--- src/rtl/register_file_2w.sv ---
// ----------------------------------------------------------------------------
// register_file_2w
//
// Purpose:
//   General-purpose register file with two combinational read ports and two
//   synchronous write ports. Optional hardwired-zero register 0 and optional
//   same-cycle write-to-read forwarding.
//
// Parameters:
//   WIDTH    - data width of every register and data port
//   ADDR_W   - address width; the file holds DEPTH = 2**ADDR_W registers
//   ZERO_REG - 1: register 0 always reads 0 and ignores writes
//   BYPASS   - 1: a write presented this cycle is visible on a matching
//              read port before the clock edge
//
// Ports:
//   clk        in   sole clock, all state changes on the rising edge
//   reset      in   synchronous active-high reset, clears every register
//   RR1, RR2   in   read addresses
//   WR         in   write address, write port 1
//   RegWrite   in   write enable, write port 1
//   WD         in   write data, write port 1
//   WR2        in   write address, write port 2
//   RegWrite2  in   write enable, write port 2
//   WD2        in   write data, write port 2
//   RD1, RD2   out  combinational read data
//
// Write port 2 has priority over write port 1: on an address collision the
// register takes WD2, and forwarding likewise prefers WD2.
// ----------------------------------------------------------------------------
module register_file_2w #(
    parameter int WIDTH    = 32,
    parameter int ADDR_W   = 5,
    parameter int ZERO_REG = 1,
    parameter int BYPASS   = 1
) (
    input  logic              clk,
    input  logic              reset,
    input  logic [ADDR_W-1:0] RR1,
    input  logic [ADDR_W-1:0] RR2,
    input  logic [ADDR_W-1:0] WR,
    input  logic              RegWrite,
    input  logic [WIDTH-1:0]  WD,
    input  logic [ADDR_W-1:0] WR2,
    input  logic              RegWrite2,
    input  logic [WIDTH-1:0]  WD2,
    output logic [WIDTH-1:0]  RD1,
    output logic [WIDTH-1:0]  RD2
);

    localparam int DEPTH = 2 ** ADDR_W;

    logic [WIDTH-1:0] regs [DEPTH];

    // Effective write enables: a write aimed at a hardwired-zero register 0
    // is dropped here, so neither storage nor forwarding ever sees it.
    logic we1_eff;
    logic we2_eff;

    assign we1_eff = RegWrite  && !((ZERO_REG != 0) && (WR  == '0));
    assign we2_eff = RegWrite2 && !((ZERO_REG != 0) && (WR2 == '0));

    // Storage. Reset wins over both write ports; port 2 wins a collision.
    always_ff @(posedge clk) begin
        if (reset) begin
            for (int i = 0; i < DEPTH; i++) begin
                regs[i] <= '0;
            end
        end else begin
            for (int i = 0; i < DEPTH; i++) begin
                if (we2_eff && (WR2 == ADDR_W'(i))) begin
                    regs[i] <= WD2;
                end else if (we1_eff && (WR == ADDR_W'(i))) begin
                    regs[i] <= WD;
                end
            end
        end
    end

    // Read mux for one port. Forwarding is suppressed during reset so the
    // port shows stored contents; port 2 is checked last so it takes
    // precedence. A zero-register read overrides everything.
    function automatic logic [WIDTH-1:0] read_port(
        input logic [ADDR_W-1:0] addr,
        input logic [WIDTH-1:0]  stored,
        input logic              rst,
        input logic              w1,
        input logic [ADDR_W-1:0] a1,
        input logic [WIDTH-1:0]  d1,
        input logic              w2,
        input logic [ADDR_W-1:0] a2,
        input logic [WIDTH-1:0]  d2
    );
        logic [WIDTH-1:0] v;
        v = stored;
        if ((BYPASS != 0) && !rst) begin
            if (w1 && (a1 == addr)) begin
                v = d1;
            end
            if (w2 && (a2 == addr)) begin
                v = d2;
            end
        end
        if ((ZERO_REG != 0) && (addr == '0)) begin
            v = '0;
        end
        return v;
    endfunction

    assign RD1 = read_port(RR1, regs[RR1], reset, we1_eff, WR, WD, we2_eff, WR2, WD2);
    assign RD2 = read_port(RR2, regs[RR2], reset, we1_eff, WR, WD, we2_eff, WR2, WD2);

endmodule

--- config.mk ---
export PLATFORM = ihp-sg13g2
export DESIGN_NAME = register_file_2w
export DESIGN_NICKNAME = d
export VERILOG_FILES = /design/src/rtl/register_file_2w.sv
export SDC_FILE = /design/constraint.sdc
export NUM_CORES = 2
export LEC_CHECK = 0
export BUFFER_PORTS_ARGS = -buffer_cell sg13g2_buf_2
export CORE_MARGIN = 30
export CORE_UTILIZATION = 60
export DETAILED_ROUTE_END_ITERATION = 12
export PLACE_DENSITY = 0.87
export SYNTH_ARGS = -nofsm -noshare
export SYNTH_HDL_FRONTEND = slang
export SYNTH_SLANG_ARGS = --single-unit
--- constraint.sdc ---
create_clock -name clk -period 1.7 [get_ports clk]
set_input_delay 0.17 -clock clk [delete_from_list [all_inputs] [get_ports clk]]
set_output_delay 0.17 -clock clk [all_outputs]
set_load 0.02 [all_outputs]
# ---- After elaboration in Yosys (flattened, before gate mapping)
# Memories as Yosys holds them, arrays and structs flattened.
# Cells that the tools add are included.
dict set report totals {
  in_bits 88
  ff_bits 0
  output_inout_bits 64
  ram_bits 1024
  elab_cells 505
  n_memories 1
}
# memory depth width rd rd_ports_with_merged_regs wr line_no
set mem_list {}
lappend mem_list {regs 32 32 2 0 32 53} ;# logic [WIDTH-1:0] regs [DEPTH];
dict set report op_classes {
  n_eq_ne 66
  bitwise 64
  n_reduce_logical 76
  mux 298
}
# op n
set op_table {}
lappend op_table {{32-bit two-way mux} 72}
lappend op_table {{1-bit two-way mux} 226}
lappend op_table {{5-bit == test, second input constant} 32}
lappend op_table {{5-bit by 4-bit == test with 1-bit output, second input constant} 16}
lappend op_table {{1-bit logical AND} 70}
lappend op_table {{1-bit OR} 64}
lappend op_table {{5-bit by 3-bit == test with 1-bit output, second input constant} 8}
lappend op_table {{5-bit by 2-bit == test with 1-bit output, second input constant} 4}
lappend op_table {{5-bit == test} 4}
lappend op_table {{5-bit logical NOT} 4}
lappend op_table {{5-bit by 1-bit == test with 1-bit output, second input constant} 2}
lappend op_table {{1-bit logical NOT} 2}

# ---- Longest topological paths before layout
dict set report depth {
  depth_word 9
  mapped_depth 13
  ltp_nobuf 6
}

# ---- Least setup slack after synthesis
# No wires, ideal clock.
dict set report synth_timing {
  path_type {input -> output}
  start {input RR1[2]}
  end {output RD1[13]}
  slack_ns 0.225
  path_stages 8
  t_arrival_ns 1.305
  n_path_buf 4
  required_time_ns 1.530
  path_cell_list {buf_8 buf_8 buf_4 buf_4 mux4_1 a221oi_1 nand2_1 a221oi_1}
}
dict set report synth_between {
  elab_chain_len 6
  word_cells_on_any_way 10
  cone_classes {2 x eq/ne; 4 x mux; 3 x reduce/logical; 1 x memory}
}
# item line_no
set synth_rtl {}
lappend synth_rtl {{start: declaration} 39} ;# input logic [ADDR_W-1:0] RR1,
lappend synth_rtl {{branches (longest 5 deep; another with memory read 32 x 32 bit)} --}
lappend synth_rtl {{32-bit two-way mux *} 104} ;# if ((ZERO_REG != 0) && (addr == '0)) begin
lappend synth_rtl {{end: declaration} 47} ;# output logic [WIDTH-1:0] RD1,
# Mark *: on every way between the ends.

# ---- Final worst setup path
dict set report layout_timing {
  start {input RR2[2]}
  end {output RD2[2]}
}
dict set report layout_between {
  elab_chain_len 6
  word_cells_on_any_way 10
  cone_classes {2 x eq/ne; 4 x mux; 3 x reduce/logical; 1 x memory}
}
# item line_no
set layout_rtl {}
lappend layout_rtl {{start: declaration} 40} ;# input logic [ADDR_W-1:0] RR2,
lappend layout_rtl {{branches (longest 5 deep; another with memory read 32 x 32 bit)} --}
lappend layout_rtl {{32-bit two-way mux *} 104}
lappend layout_rtl {{end: declaration} 48} ;# output logic [WIDTH-1:0] RD2
# Marked as above.

==> summary.txt <==
Final layout
  – Area of the multi-input gates: 0.0615 mm²
  – Area grow syn2layout: 25.7%
  – Final instance area: approximately 0.15 mm²
  – Final nets: 9531
  – Fill count: 6648
  – Fin cells: roughly 9400
  – Top flop regs: regs (992)
  – Ant diodes: 0
  – Largest register FFs: 992
  – Reg area: 0.0490 mm²
  – Final Util: 75.7%
  – Most flop-heavy register: regs
  – Fraction of layout cells with a size suffix above 1: 18.6%

Die
  – Die Height: 511 µm
  – I/O pin count: 152
  – Initial core utilization: 60.2%
  – Die Wd: 511 µm
  – DIE AREA: 0.261 mm²
  – Core area: 0.203 mm²
  – # rows: 119
  – Tap Count: 0

Clock tree
  – CTS tree: built
  – Clock buffer depth: 4
  – Clock root cell: buf_16
  – Worst skew pair latency: 430 ps
  – Max H-tree Level: 5
  – Sink Count: 992
  – Clock Pin Slew Worst Setup and Hold Paths: about 30 ps
  – TritonCTS buffer count: 173

Timing
  – Worst setup margin: -790 ps
  – Fin crit period: 2490 ps
  – Worst slew pin tran: 726 ps
  – Slew Limit Fails: 0
  – Pins over their fanout limit: 1
  – WHS: approximately 90 ps
  – Fmax: 0.402 GHz
  – RSZ-0062 raised after global routing: yes
  – Worst Clk Skew: 0 ps
  – Final Hold Fails: 0
  – Final Setup Violations: 94
  – Final period util: 146%
  – Max transition margin: 71.1%

Worst hold path
  – Hold_sp: WD[27]
  – WHS Path Cells: 3
  – Hold Path Class: in2reg
  – Endpoint, Worst Hold: regs[11][27]$_SDFFCE_PN0P_

Drt
  – Metal3 Routed Length: around 190000 µm
  – Remaining routing DRC violations: 0
  – Top sig layer: Metal5
  – Metal2 wire length: roughly 180000 µm
  – First-pass detailed-route iteration total: 9
  – Avg Vias per Cell: 9.04
  – Vias: 85345
  – Avg WL per Cell: 56.1 µm
  – DR WL Metal4: 145000 µm
  – Final wirelength: 530000 µm
  – DRT iter0 DRCs: approximately 17000
  – ANT nets after route: 0

Critical path
  – Crit path max fanout: 8
  – R2r startpoint: regs[8][24]$_SDFFCE_PN0P_
  – Critical Path Source Type: primary input
  – Slowest stage cell, crit path: a221oi_1
  – Worst reg2reg path depth: 3
  – CP Data Required Time: approximately 1500 ps
  – Delay-heaviest family, CP: compound AO/OA/AOI/OAI gates
  – Reg2Reg Setup Slack: 730 ps
  – Crit path DAT: 2320 ps
  – Worst setup EP type: output pin
  – Crit path buf inv count: 6
  – Worst path cell trace: buf_8, buf_16, inv_1, buf_2, buf_1, nor2_2, o21ai_1, o21ai_1, a221oi_1, mux2_1, buf_8
  – R2R Path End: regs[8][24]$_SDFFCE_PN0P_
  – CP Class: in2out
  – Crit-path max cell delay: 430 ps

Pwr
  – Max VDD drop: 12000 µV
  – Power Internal: between 0.05 and 0.06 W
  – Switching part of the total: between 20% and 30%
  – Logic pwr share: 12.3%
  – P_sw: 0.0138 W
  – Lkg Pwr: between 4000 and 5000 nW
  – Power Density: roughly 420 mW/mm²
  – Sequential share of power: 50.9%
  – Clk pwr share: 36.8%
  – Final Power: approximately 0.065 W

Yosys
  – Number of synthesized register bits: 992
  – Synthesized area: between 0.1 and 0.15 mm²
  – Synth warnings: 1
  – Cell variety after synth: 40
  – Largest family of logic cells by synthesized area: multiplexers
  – Post-synthesis average cell area: around 17 µm²
  – Compound-Gate Fraction of Synth Area: 16.0%
  – Post-synthesis mux area share: 19.1%
  – Gate Count Post-Synth: roughly 7200
  – Xor/xnor cell area share of the yosys netlist: 0.214%
  – Seq/Total Area, Yosys: 39.8%
  – Top_reg_cell synth: dfrbpq_1
  – Simple logic cell fraction of the synthesized area: 14.8%

Place
  – Hpwl dp: 330000 µm
  – Gpl congestion: 0.664
  – I/O Buffers: 151
  – Post-Place Cell Area: between 0.1 and 0.15 mm²
  – Inst Count DP: just over 9000

Status
  – Status: complete, but fails checks
  – Failing checks: max-fanout violations, negative setup slack

Run
  – Max_cap viols: 0

GRT
  – Largest net degree at the start of global routing: 17
  – Global Route Usage Sum: 24.4%
  – Initial antenna violation count: 0
  – First-pass GRT wire length: 703000 µm
  – Vias in the first global route: 75184
  – Grt ovf: 0
worst max-delay path by stage:
stage,to,from,cells past startpoint
after floorplan,RD1[13],RR1[2],8
after global placement,RD2[2],RR2[0],13
after detailed placement,RD2[2],RR2[0],13
after CTS,RD2[2],regs[1][2]$_SDFFCE_PN0P_,7
after global routing,RD2[2],regs[6][2]$_SDFFCE_PN0P_,7
final,RD2[2],RR2[2],11
routing by layer:
metal	up-vias	track usage, %
Metal3	14162	32.6
Metal1	30717	-
Metal5	-	1.38
Metal2	37860	52.1
Metal4	2606	14.6
area by class of cell:
| class | count | share of cell area [%] |
|---|---|---|
| Sequential cell | 992 | 31.9 |
| Tie cell | 992 | 4.69 |
| Multi-Input combinational cell | 5110 | 40.0 |
| Inverter | 45 | 0.165 |
| Timing Repair Buffer | 2129 | 17.9 |
| Clock buffer | 177 | 5.23 |
cells by family (layout without fill, tap and decap cells):
| kind of cell | after synthesis | after routing |
|---|---|---|
| other | 1 | 992 |
| xor gates and xnor gates | 18 | 18 |
| buffers and inverters | 1098 | 2351 |
| muxes | 952 | 952 |
| DFF | 992 | 992 |
| and+or+nand+nor | 2225 | 2225 |
| AOI/OAI and AO/OA | 1915 | 1915 |
worst reg2reg max path, stage delays in order, from the launching register on:
cell           delay (ps)
dfrbpq_1              240
a22oi_1                80
o21ai_1               110
dlygate4sd3_1         410
cells in the mapped netlist, types with 3 or more instances:
library cell    n  area [µm²]
nor2b_1        44         399
nand4_1        47         512
mux2_1        650       11800
or4_1           4        58.1
a221oi_1       86        1250
nor4_2         17         370
nor4_1          6        65.3
nand3b_1        5        63.5
nand3_1        86         780
nor3_2         11         180
buf_4         204        2960
nor2_2         13         142
xnor2_1         7         102
nand2_2         5        54.4
and4_1          8         116
nand2_1       936        6790
nand2b_1       70         635
a22oi_1       911        9880
and2_1         35         318
buf_1         411        2980
o21ai_1       832        7550
or2_1          18         163
xor2_1         11         160
buf_2         304        2760
nand2b_2        3        43.5
inv_1          43         234
a21o_1         19         241
a21o_2          3        43.5
and3_1          7        88.9
nor2b_2         4        50.8
mux4_1        302       11500
nor3_1        290        2630
buf_16         12         544
a21oi_1        64         581
or3_1          15         191
nor2_1        601        4360
dfrbpq_1      992       48600
buf_8         122        2880
power groups by stage:
stage / logic, W / registers (W) / clock network, W
final: 0.00796 / 0.0330 / 0.0238
after global routing: 0.00796 / 0.0330 / 0.0241
after CTS: 0.00709 / 0.0329 / 0.0229
after detailed placement: 0.00656 / 0.0331 / 0
after global placement: 0.00637 / 0.0330 / 0
after floorplan: 0.00402 / 0.0329 / 0
stage by stage:
| step | TNS (ps) | setup WS (ps) |
|---|---|---|
| 2_1_floorplan | 0 | 225 |
| 3_3_place_gp | -39050 | -692 |
| 3_5_place_dp | -52880 | -717 |
| 4_1_cts | -12190 | -636 |
| 5_1_grt | -21440 | -896 |
| 6_report | -21810 | -790 |
repair_timing:
| item | 4_1_cts | 5_1_grt |
|---|---|---|
| resized for setup | 417 | 152 |
| pin swaps | 202 | 132 |
| setup endpoints to repair | 64 | 66 |
| setup buffers | 86 | 63 |
| endpoints found under the hold margin | 45 | 5 |
| hold buffers | 22 | 4 |
cells in the final DEF, fill, tap and decap left out, drive strengths merged, types with 5 or more instances in the layout:
| master | netlist | routed |
|---|---|---|
| mux2 | 650 | 650 |
| inv | 45 | 45 |
| xnor2 | 7 | 7 |
| and3 | 7 | 7 |
| a21oi | 64 | 64 |
| buf | 1053 | 2280 |
| nor4 | 23 | 23 |
| a22oi | 911 | 911 |
| nand2b | 73 | 73 |
| and2 | 35 | 35 |
| or2 | 18 | 18 |
| a221oi | 86 | 86 |
| nand4 | 47 | 47 |
| nor2 | 614 | 614 |
| nand2 | 941 | 941 |
| tiehi | 1 | 992 |
| dfrbpq | 992 | 992 |
| xor2 | 11 | 11 |
| nand3b | 5 | 5 |
| nor2b | 48 | 48 |
| or3 | 15 | 15 |
| a21o | 22 | 22 |
| dlygate4sd3 | 0 | 26 |
| and4 | 8 | 8 |
| nand3 | 86 | 86 |
| o21ai | 832 | 832 |
| nor3 | 301 | 301 |
| mux4 | 302 | 302 |
Note: power is estimated with default switching activity, not from simulation.
